[config.mk]
export PLATFORM = asap7
export DESIGN_NAME = usb_packet_buffer
export DESIGN_NICKNAME = d
export VERILOG_FILES = /design/src/rtl/usb_buf_pkg.sv /design/src/rtl/usb_buf_mem.sv /design/src/rtl/usb_packet_buffer.sv
export SDC_FILE = /design/constraint.sdc
export NUM_CORES = 1
export LEC_CHECK = 0
export ABC_CLOCK_PERIOD_IN_PS = 530
export BUFFER_PORTS_ARGS = -buffer_cell BUFx2_ASAP7_75t_R
export CAP_MARGIN = 20
export CORE_MARGIN = 2.5
export CORE_UTILIZATION = 40
export CORNER = BC
export CTS_CLUSTER_DIAMETER = 40
export DETAILED_ROUTE_END_ITERATION = 6
export PLACE_DENSITY = 0.64
export SKIP_LAST_GASP = 1
export SYNTH_ARGS = -nofsm -noshare
export SYNTH_HDL_FRONTEND = slang
export SYNTH_SLANG_ARGS = --single-unit
[constraint.sdc]
# times in ps, capacitances in fF
create_clock -name clk -period 530 [get_ports clk]
set_input_delay 53 -clock clk [delete_from_list [all_inputs] [get_ports clk]]
set_output_delay 53 -clock clk [all_outputs]
set_load 1 [all_outputs]
[src/rtl/usb_buf_pkg.sv]
// Shared types and defaults for the USB packet buffer.
// Imported by usb_buf_mem and usb_packet_buffer.
package usb_buf_pkg;

  localparam int USB_BUF_DEPTH_DEF = 64;
  localparam int USB_BUF_DW_DEF    = 8;

  typedef struct packed {
    logic ovf;
    logic unf;
  } usb_buf_err_t;

endpackage

[src/rtl/usb_buf_mem.sv]
// DEPTH x DATA_W register file, one sync write port, one async read port.
// Ports: clk, we/waddr/wdata (write), raddr/rdata (read); array not reset.
module usb_buf_mem
  import usb_buf_pkg::*;
#(
  parameter int DATA_W = USB_BUF_DW_DEF,
  parameter int DEPTH  = USB_BUF_DEPTH_DEF,
  localparam int AW    = $clog2(DEPTH)
) (
  input  logic              clk,
  input  logic              we,
  input  logic [AW-1:0]     waddr,
  input  logic [DATA_W-1:0] wdata,
  input  logic [AW-1:0]     raddr,
  output logic [DATA_W-1:0] rdata
);

  logic [DATA_W-1:0] mem [DEPTH];

  always_ff @(posedge clk) begin
    if (we) mem[waddr] <= wdata;
  end

  assign rdata = mem[raddr];

endmodule

[src/rtl/usb_packet_buffer.sv]
// Circular FIFO shared by USB TX/RX paths with mark/rewind replay.
// Ports: two store and two get sides, mark/rewind, clear, status flags.
module usb_packet_buffer
  import usb_buf_pkg::*;
#(
  parameter int DATA_W = USB_BUF_DW_DEF,
  parameter int DEPTH  = USB_BUF_DEPTH_DEF,
  localparam int AW    = $clog2(DEPTH)
) (
  input  logic              clk,
  input  logic              n_rst,
  input  logic              clear,
  input  logic              store_TX_data,
  input  logic [DATA_W-1:0] TX_data,
  input  logic              store_RX_packet_data,
  input  logic [DATA_W-1:0] RX_packet_data,
  input  logic              get_RX_data,
  input  logic              get_TX_packet_data,
  output logic [DATA_W-1:0] RX_data,
  output logic [DATA_W-1:0] TX_packet_data,
  input  logic              mark,
  input  logic              rewind,
  output logic [AW:0]       buffer_occupancy,
  output logic              full,
  output logic              empty,
  output logic              overflow_err,
  output logic              underflow_err,
  output logic              clear_done
);

  logic [AW:0]       wptr, rptr, mptr;
  logic [AW:0]       held, rptr_nxt, mptr_nxt;
  logic [DATA_W-1:0] rd_data, wr_data;
  logic              wr_req, rd_req, do_wr, do_pop;
  logic              armed;
  usb_buf_err_t      err;

  assign wr_req  = store_TX_data | store_RX_packet_data;
  assign rd_req  = get_RX_data | get_TX_packet_data;
  assign wr_data = store_RX_packet_data ? RX_packet_data : TX_data;

  assign held             = wptr - mptr;
  assign buffer_occupancy = wptr - rptr;
  assign full             = (held == (AW+1)'(DEPTH));
  assign empty            = (wptr == rptr);

  assign do_wr  = wr_req & ~full;
  assign do_pop = rd_req & ~empty & ~rewind;

  assign RX_data = (get_RX_data & ~empty) ? rd_data : '0;
  assign TX_packet_data =
    (get_TX_packet_data & ~get_RX_data & ~empty) ? rd_data : '0;

  assign overflow_err  = err.ovf;
  assign underflow_err = err.unf;

  assign rptr_nxt = rewind ? mptr : rptr + (AW+1)'(do_pop);

  // An explicit mark arms the packet start so it stays put while the
  // packet is popped; rewind disarms it and auto-follow resumes.
  always_comb begin
    mptr_nxt = mptr;
    if (rewind)
      mptr_nxt = mptr;
    else if (mark)
      mptr_nxt = rptr_nxt;
    else if (!armed && rptr == mptr)
      mptr_nxt = rptr_nxt;
  end

  always_ff @(posedge clk or negedge n_rst) begin
    if (!n_rst) begin
      wptr       <= '0;
      rptr       <= '0;
      mptr       <= '0;
      armed      <= 1'b0;
      err        <= '0;
      clear_done <= 1'b0;
    end else if (clear) begin
      wptr       <= '0;
      rptr       <= '0;
      mptr       <= '0;
      armed      <= 1'b0;
      err        <= '0;
      clear_done <= 1'b1;
    end else begin
      clear_done <= 1'b0;
      if (do_wr) wptr <= wptr + (AW+1)'(1);
      rptr    <= rptr_nxt;
      mptr    <= mptr_nxt;
      armed   <= rewind ? 1'b0 : (mark | armed);
      err.ovf <= err.ovf | (wr_req & full);
      err.unf <= err.unf | (rd_req & empty & ~rewind);
    end
  end

  usb_buf_mem #(
    .DATA_W(DATA_W),
    .DEPTH (DEPTH)
  ) u_mem (
    .clk  (clk),
    .we   (do_wr & ~clear),
    .waddr(wptr[AW-1:0]),
    .wdata(wr_data),
    .raddr(rptr[AW-1:0]),
    .rdata(rd_data)
  );

endmodule

## Word level (Yosys, flattened, before mapping)

Memories as Yosys holds them, arrays and structs flattened.
Index checks and enable logic that the tools add are counted.
Widths: inputs -> output; s select.

| cells by class | value |
|---|---|
| reduce and logical (&&, ||, !) cells | 5 |
| $add $sub $neg | 4 |
| multiplexer cells | 17 |
| bitwise gates (word level) | 20 |
| equal/unequal tests | 4 |

Operators by type and width:

| kind | count |
|---|---|
| $mux 7 | 8 |
| $mux 8 | 3 |
| $eq 7x7->1 | 2 |
| $sub 7x7->7 | 2 |
| $and 1x1->1 | 10 |
| $add 7x1->7 | 1 |
| $add 7x1->7 const B | 1 |
| $eq 7x7->1 const B | 1 |
| $mux 1 | 5 |
| $not 1->1 | 5 |
| $or 1x1->1 | 5 |
| $reduce_bool 3->1 | 1 |
| $mux 2 | 1 |
| $ne 2x2->1 const B | 1 |
| $reduce_and 2->1 | 1 |
| $reduce_bool 2->1 | 1 |
| $logic_and 1x1->1 | 1 |
| $logic_not 1->1 | 1 |

| storage, ports and cells | value |
|---|---|
| register bits after elaboration | 25 |
| output and inout bits | 28 |
| memory bits (writable) | 512 |
| memories kept | 1 |
| input bits | 25 |

Memory list:

| memory | words | width | read ports | clocked after memory_dff | write ports | RTL line | RTL |
|---|---|---|---|---|---|---|---|
| u_mem.mem | 64 | 8 | 1 | 0 | 1 | usb_buf_mem.sv:18 | `logic [DATA_W-1:0] mem [DEPTH];` |

## Longest topological paths before layout

Gate-level depths: netlist of the first run.

| depth | value |
|---|---|
| depth after elaboration | 10 |
| mapped depth | 11 |

## Cells and area by module

A second synthesis of the first run with hierarchy kept.

| second synthesis, totals | value |
|---|---|
| cells, all modules | 2960 |
| area total of the unflattened synthesis | 373.131 um^2 |

Modules (own cells, without submodules):

| module | cells each | seq. area each (um^2) | times used | area an instance (um^2) |
|---|---|---|---|---|
| usb_buf_mem | 2753 | 149.299 | 1 | 345.109 |
| usb_packet_buffer | 207 | 9.477 | 1 | 28.023 |

## Worst setup path after synthesis of the first run

Ideal clock, no wire load.

| timing path | value |
|---|---|
| path type | flip-flop to output port |
| from | register rptr[0] |
| to | output port buffer_occupancy[6] |
| stages on the path, launching flop included | 12 |
| path buffers | 3 |
| data arrival time | 260.1 ps |
| slack | 216.9 ps |
| required time | 477.0 ps |
| cell sequence | DFFASRHQNx1 -> BUFx6f -> INVx2 -> BUFx2 -> BUFx2 -> AND2x2 -> FAx1 -> MAJx2 -> MAJx2 -> MAJx2 -> MAJx2 -> XOR2x2 |

| between the ends | value |
|---|---|
| word-level cells in the longest chain between the ends | 1 |

RTL lines:

| element | RTL line | RTL |
|---|---|---|
| start, declared | usb_packet_buffer.sv:31 | `logic [AW:0] wptr, rptr, mptr;` |
| start signal, assigned | usb_packet_buffer.sv:89 | `rptr <= rptr_nxt;` |
| $sub 7x7->7 | usb_packet_buffer.sv:43 | `assign buffer_occupancy = wptr - rptr;` |
| end, declared | usb_packet_buffer.sv:23 | `output logic [AW:0] buffer_occupancy,` |

No other way between the ends.

## Worst setup path in the final report of the first run

| timing path | value |
|---|---|
| from | register rptr[0] |
| to | output port TX_packet_data[6] |

| between the ends | value |
|---|---|
| word-level cells in the longest chain between the ends | 4 |
| elaborated cells between the ends (all ways) | 5 |
| those cells by class | eq/ne: 1; mux: 1; bitwise: 2; memory: 1 |

RTL lines:

| element | RTL line | RTL |
|---|---|---|
| branches (longest 3 deep; another with $mem_v2 64x8) | - |  |
| $mux 8 * | usb_packet_buffer.sv:52 | `(get_TX_packet_data & ~get_RX_data & ~empty) ? rd_data : '0;` |
| end, declared | usb_packet_buffer.sv:20 | `output logic [DATA_W-1:0] TX_packet_data,` |

Mark *: on every way between the ends.

==> flow_metrics.env, run 1 <==
export IMPL_status="finished clean"
export IMPL_cap_violations=0
export IMPL_reg2regPathDepth=7
export IMPL_antenna_cells=0
export IMPL_antenna_left=0
export IMPL_synth_flop_cell="DFFHQNx1"
export IMPL_drc=0
export IMPL_cts_buffer_depth=3
export IMPL_p_leak_uw=0.2809
export IMPL_async_flop_share_pct=4.655
export IMPL_seq_area_frac_synth_pct=41.63
export IMPL_relSlewSlack_pct=17.93
export IMPL_holdWs_ps=7.344
export IMPL_post_place_ws_ps=128.7
export IMPL_nFillCells=4412
export IMPL_vias_per_cell=8.465
export IMPL_final_setup_viol_count=0
export IMPL_synth_top_area_cell="DFFHQNx1"
export IMPL_rrSetupSlack_ps=112
export IMPL_critPathRequiredTime_ps=477
export IMPL_synth_area_leaders="DFFHQNx1, OA21x2, NAND2x1"
export IMPL_cp_max_fo=94
export IMPL_synth_xor_area_share_pct=0.9787
export IMPL_worstSetupPathType="register to output port"
export IMPL_finalCritPeriodShare_pct=96.20
export IMPL_fin_worst_skew_ps=10.30
export IMPL_grt_pass1_vias=22720
export IMPL_cts_reportedPaths_clkPinSlew_ps=17
export IMPL_numCtsBuffers=29
export IMPL_synthCells=2952
export IMPL_worstPathArrival_ps=457
export IMPL_grt_total_usage_pct=8.546
export IMPL_h_tree_depth=1
export IMPL_fin_nets=2864
export IMPL_rsz0062_at_grt="false"
export IMPL_root_buffer="BUFx8"
export IMPL_rr_endpoint="u_mem.mem[51][7]"
export IMPL_synth_compound_area_share_pct=28.95
export IMPL_clk_latency_ps=80
export IMPL_yosys_area_share_simple_pct=20.36
export IMPL_multiInputGateArea_sq_um=193.1
export IMPL_layout_drive_gt1_share_pct=37.54
export IMPL_tritoncts="built"
export IMPL_synth_adder_area_share_pct=0.3135
export IMPL_yosys_warnings=1
export IMPL_die_w_um=35.88
export IMPL_place_area_sq_um=377.1
export IMPL_dp_hpwl_um=5990
export IMPL_drt_wl_total_um=9537
export IMPL_synth_comb_area_leader="compound AO/OA/AOI/OAI gates"
export IMPL_ios=53
export IMPL_core_sq_um=940.7
export IMPL_ys_top_cells_by_count="NAND2x1, OA21x2, DFFHQNx1"
export IMPL_crit_path_end_kind="output port"
export IMPL_design_area_sq_um=390.9
export IMPL_die_h_um=35.88
export IMPL_crit_path_end="TX_packet_data[6]"
export IMPL_place_gp_congestion=0.5780
export IMPL_grt_pass1_wl_um=13890
export IMPL_power_uw=3406
export IMPL_worst_pin_slew_ps=262.6
export IMPL_synth_top_area_share_pct=39.15
export IMPL_fmax_mhz=1961
export IMPL_overflow=0
export IMPL_syn_to_final_growth_pct=2.508
export IMPL_dr_pass1_iters=4
export IMPL_cts_setup_buffers=0
export IMPL_drtIter0Drc=669
export IMPL_synth_area_sq_um=381.4
export IMPL_fin_ws_ps=20.13
export IMPL_portBuffers=52
export IMPL_rows=113
export IMPL_p_per_area_nw_per_um2=8712
export IMPL_vdd_ir_drop_max_mv=4.123
export IMPL_syn_avg_cell_area_sq_um=0.1292
export IMPL_yosysMostFrequentCell="NAND2x1"
export IMPL_wl_per_cell_um=3.036
export IMPL_grt_max_degree=106
export IMPL_start_util_pct=40.54
export IMPL_dieArea_sq_um=1287
export IMPL_slew_viol_final=0
export IMPL_tns_ps=0
export IMPL_fin_crit_ps=509.9
export IMPL_cp_start_kind="register"
export IMPL_vias=26590
export IMPL_rr_startpoint="wptr[2]"
export IMPL_finalHoldViolations=0
export IMPL_clock_sinks=537
export IMPL_synth_seq_cells=537
export IMPL_synth_cell_types=43
export IMPL_ff_latch_area_sq_um=158.8
export IMPL_hold_path_class="primary input to register"
export IMPL_crit_path_start="rptr[0]"
worst max-delay path, stage by stage (launching register included):
cell	delay, ps
DFFASRHQNx1	70
BUFx6f	31
AND2x2	46
AO21x1	20
AO22x1	21
OR4x1	28
AO33x2	31
AOI211x1	20
AND2x2	20
BUFx2	14
logic make-up (layout without fill, tap and decap cells):
family                     Yosys count  after routing
other                                1             25
AOI/OAI and AO/OA                 1059           1059
buffers and inverters              458            340
adders and majority gates            8              8
DFF                                537            537
xor gates and xnor gates            23             23
and+or+nand+nor                    866            866
repair_timing:
item,4_1_cts,5_1_grt
gates resized for setup,0,0
hold endpoints to repair,33,0
hold buffers,9,0
per-layer routing:
| layer | vias up | routed length (um) | track usage [%] |
|---|---|---|---|
| M1 | 9662 | - | - |
| M6 | 0 | 0 | 0 |
| M4 | 81 | 965 | 2.002 |
| M5 | 0 | 113 | 0.7762 |
| M7 | - | 0 | 0 |
| M2 | 15160 | 3810 | 20.88 |
| M3 | 1686 | 4648 | 17.57 |
state kept, by name, summed over array words and instances (netlist names):
name and cells:
overflow_err 1, wptr 7, clear_done 1, underflow_err 1, mptr 7, armed 1, u_mem.mem 512, rptr 7
per-stage QoR:
step	utilization (%)	std cells
after detailed placement	40.08	3080
after global placement	40.08	3080
after floorplan	-	2976
after global routing	41.56	3141
final	41.56	3141
after CTS	41.56	3141
cell type report:
type	instances	area share (%)
clock inverters	11	0.3767
flip-flops and latches	537	40.61
inverters	193	2.167
repair buffers	95	2.062
tie cells	25	0.2797
clock buffers	41	3.006
well taps	283	2.111
multi-input cells	1956	49.38
worst min-delay path by stage:
stage | cells past startpoint | to | slack (ps) | startpoint
2_1_floorplan | 1 | u_mem.mem[51][2] | 34 | u_mem.mem[51][2]
3_3_place_gp | 1 | u_mem.mem[51][4] | 36 | u_mem.mem[51][4]
3_5_place_dp | 1 | u_mem.mem[51][4] | 36 | u_mem.mem[51][4]
4_1_cts | 3 | rptr[3] | 0.9 | rewind
5_1_grt | 3 | rptr[3] | 4 | rewind
6_report | 3 | rptr[3] | 7 | rewind
placed cells by master, fill, tap and decap left out, types with 9 or more instances in the layout:
cell type / netlist / layout
AND2x2: 118 / 118
XNOR2x2: 15 / 15
AO22x1: 29 / 29
BUFx6f: 8 / 11
OR3x1: 29 / 29
INVx1: 191 / 191
DFFHQNx1: 512 / 512
TIEHIx1: 1 / 25
OAI21x1: 9 / 9
NAND2x1: 569 / 569
AO21x1: 249 / 242
DFFASRHQNx1: 25 / 25
AND3x1: 18 / 18
OA211x2: 182 / 182
OA21x2: 536 / 536
OR2x2: 28 / 28
BUFx12: 0 / 10
NOR2x1: 25 / 25
BUFx2: 195 / 61
NAND2x2: 15 / 15
BUFx16f: 0 / 26
AND4x1: 9 / 9
AOI211x1: 13 / 13
AOI21x1: 12 / 12
BUFx3: 56 / 23
OR4x1: 51 / 51
report_power, final:
| part | switching [uW] | internal [uW] | leakage [uW] |
|---|---|---|---|
| sequential | 47.6 | 1610 | 0.0727 |
| combinational | 266 | 259 | 0.196 |
| clock | 573 | 650 | 0.0126 |
| total | 886 | 2520 | 0.281 |
Note: power is estimated with default switching activity, not from simulation.
==> run 2: changes to the inputs <==
--- a/config.mk
+++ b/config.mk
@@ -9,11 +9,11 @@
 export BUFFER_PORTS_ARGS = -buffer_cell BUFx2_ASAP7_75t_R
 export CAP_MARGIN = 20
 export CORE_MARGIN = 2.5
-export CORE_UTILIZATION = 40
+export CORE_UTILIZATION = 45
 export CORNER = BC
-export CTS_CLUSTER_DIAMETER = 40
 export DETAILED_ROUTE_END_ITERATION = 6
-export PLACE_DENSITY = 0.64
+export GPL_TIMING_DRIVEN = 0
+export PLACE_DENSITY = 0.7
 export SKIP_LAST_GASP = 1
 export SYNTH_ARGS = -nofsm -noshare
 export SYNTH_HDL_FRONTEND = slang
==> flow_metrics.env, run 2 (same netlist as run 1, synthesis figures left out) <==
export IMPL_p_sw_share_pct=26.91
export IMPL_cts_resized=0
export IMPL_crit_path_start="rptr[2]"
export IMPL_p_leak_uw=0.3008
export IMPL_antenna_left=0
export IMPL_rr_endpoint="u_mem.mem[3][4]"
export IMPL_wl_m3_um=5885
export IMPL_path_cells="INVx2 > AND2x2 > BUFx2 > BUFx2 > AO22x1 > OR4x1 > AO33x2 > AOI211x1 > AND2x2 > BUFx2"
export IMPL_drc=0
export IMPL_drtIter0Drc=808
export IMPL_syn_to_final_growth_pct=6.923
export IMPL_crit_path_end_kind="output port"
export IMPL_worstSetupPathType="register to output port"
export IMPL_grt_util_m3_pct=24.87
export IMPL_comb_power_share_pct=17.4
export IMPL_p_per_area_nw_per_um2=8608
export IMPL_h_tree_depth=1
export IMPL_worst_pin_slew_ps=106.0
export IMPL_wl_m2_um=4303
export IMPL_critPathRequiredTime_ps=477
export IMPL_dr_pass1_iters=4
export IMPL_final_common_cell="NAND2x1"
export IMPL_fmax_mhz=2111
export IMPL_cts_reportedPaths_clkPinSlew_ps=15
export IMPL_root_buffer="BUFx8"
export IMPL_m4WireLength_um=2180
export IMPL_fin_crit_ps=473.8
export IMPL_finalHoldViolations=0
export IMPL_grt_pass1_vias=24710
export IMPL_vias_per_cell=8.944
export IMPL_start_util_pct=45.44
export IMPL_dp_hpwl_um=9103
export IMPL_crit_path_end="TX_packet_data[6]"
export IMPL_p_switching_uw=944.6
export IMPL_regMostFlops="u_mem.mem"
export IMPL_vias=30030
export IMPL_dp_cells=3296
export IMPL_m4_usage_pct=5.752
export IMPL_slew_viol_final=0
export IMPL_overflow=0
export IMPL_rrSetupSlack_ps=239
export IMPL_p_int_uw=2565
export IMPL_worst_path_largest_cell_delay_ps=65
export IMPL_rr_startpoint="wptr[1]"
export IMPL_portBuffers=52
export IMPL_drt_wl_total_um=12910
export IMPL_grt_pass1_wl_um=17480
export IMPL_crit_top_cell="BUFx2"
export IMPL_wl_per_cell_um=3.845
export IMPL_cts_buffer_depth=3
export IMPL_power_uw=3510
export IMPL_clock_sinks=537
export IMPL_relSlewSlack_pct=66.88
export IMPL_largest_reg_flops=512
export IMPL_cp_start_kind="register"
export IMPL_finalCoreUtilization_pct=48.59
export IMPL_finalCritPeriodShare_pct=89.40
export IMPL_pwr_share_clk_pct=35.4
export IMPL_rsz0062_at_grt="false"
export IMPL_cap_violations=0
export IMPL_nFillCells=4032
export IMPL_tritoncts="built"
export IMPL_hold_path_class="primary input to async pin"
export IMPL_layout_common_cells="NAND2x1, OA21x2, DFFHQNx1"
export IMPL_dieArea_sq_um=1164
export IMPL_fin_nets=3095
export IMPL_grt_total_usage_pct=12.75
export IMPL_worstPathArrival_ps=421
export IMPL_clk_latency_ps=79
export IMPL_instances_no_fill=3358
export IMPL_rows=107
export IMPL_cpMaxStageDelayCell="DFFASRHQNx1"
export IMPL_layout_drive_gt1_share_pct=42.01
export IMPL_ios=53
export IMPL_grt_max_degree=26
export IMPL_fin_worst_skew_ps=9.141
export IMPL_core_sq_um=839.3
export IMPL_tns_ps=0
export IMPL_final_setup_viol_count=0
export IMPL_p_seq_share_pct=47.2
export IMPL_grt_use_m2_pct=28.58
export IMPL_busiest_layer="M2"
export IMPL_status="finished clean"
export IMPL_die_h_um=34.11
export IMPL_numCtsBuffers=28
export IMPL_reg2regPathDepth=10
export IMPL_antenna_cells=0
export IMPL_vdd_ir_drop_max_mv=3.812
export IMPL_place_gp_congestion=0.6835
export IMPL_cp_max_fo=10
export IMPL_die_w_um=34.11
## run 2: routing by layer
metal	vias to the layer above	part of all wire [%]
M7	-	0
M6	0	0.46
M5	34	3.7
M4	376	17
M3	2996	46
M2	16500	33
M1	10130	-
## run 2: layout make-up
class	instances	area [sq um]	share of cell area, %
Clock inverter	6	0.5249	0.1287
Tap cell	268	7.815	1.916
Timing Repair Buffer	62	4.520	1.108
Clock buffer	46	12.50	3.064
Sequential cell	537	158.8	38.94
Multi-Input combinational cell	1956	193.0	47.32
Tie cell	25	1.094	0.2682
Inverter	193	8.471	2.077
Buffer	265	21.13	5.181
## run 2: how the worst min path moves through the flow
| stage | from | end | slack (ps) | cells past startpoint |
|---|---|---|---|---|
| 2_1_floorplan | u_mem.mem[51][2] | u_mem.mem[51][2] | 34 | 1 |
| 3_3_place_gp | u_mem.mem[59][2] | u_mem.mem[59][2] | 35 | 1 |
| 3_5_place_dp | u_mem.mem[59][4] | u_mem.mem[59][4] | 36 | 1 |
| 4_1_cts | n_rst | rptr[0] | 4 | 4 |
| 5_1_grt | mark | armed | 6 | 3 |
| 6_report | n_rst | rptr[0] | 7 | 4 |
## run 2: power groups by stage
stage	Clock (uW)	Combinational (uW)	Sequential, uW
floorplan	0	452	1700
detailed placement	0	591	1710
CTS	1230	595	1660
global placement	0	587	1710
global route	1270	618	1660
finish	1240	610	1660
## run 2: repair_timing
item                      in CTS  in global routing
setup buffers                  0                  0
hold endpoints to repair      28                  0
hold buffers                  10                  0
## run 2: critical path: cells and delay by family (launching register included)
family                 cells  cell delay (ps)
flip-flops                 1               65
buffers and inverters      4              103
AO/OA/AOI/OAI              3               85
AND/OR/NAND/NOR            3               78
## run 2: stage by stage
stage	hold WS (ps)	cell area [sq um]	setup slack, ps
after detailed placement	35.60	394.0	146.1
final	7.484	407.8	56.19
after CTS	4.031	407.8	64.72
after global placement	35.03	394.0	145.4
after floorplan	34.36	382.4	216.9
after global routing	5.968	407.8	51.19
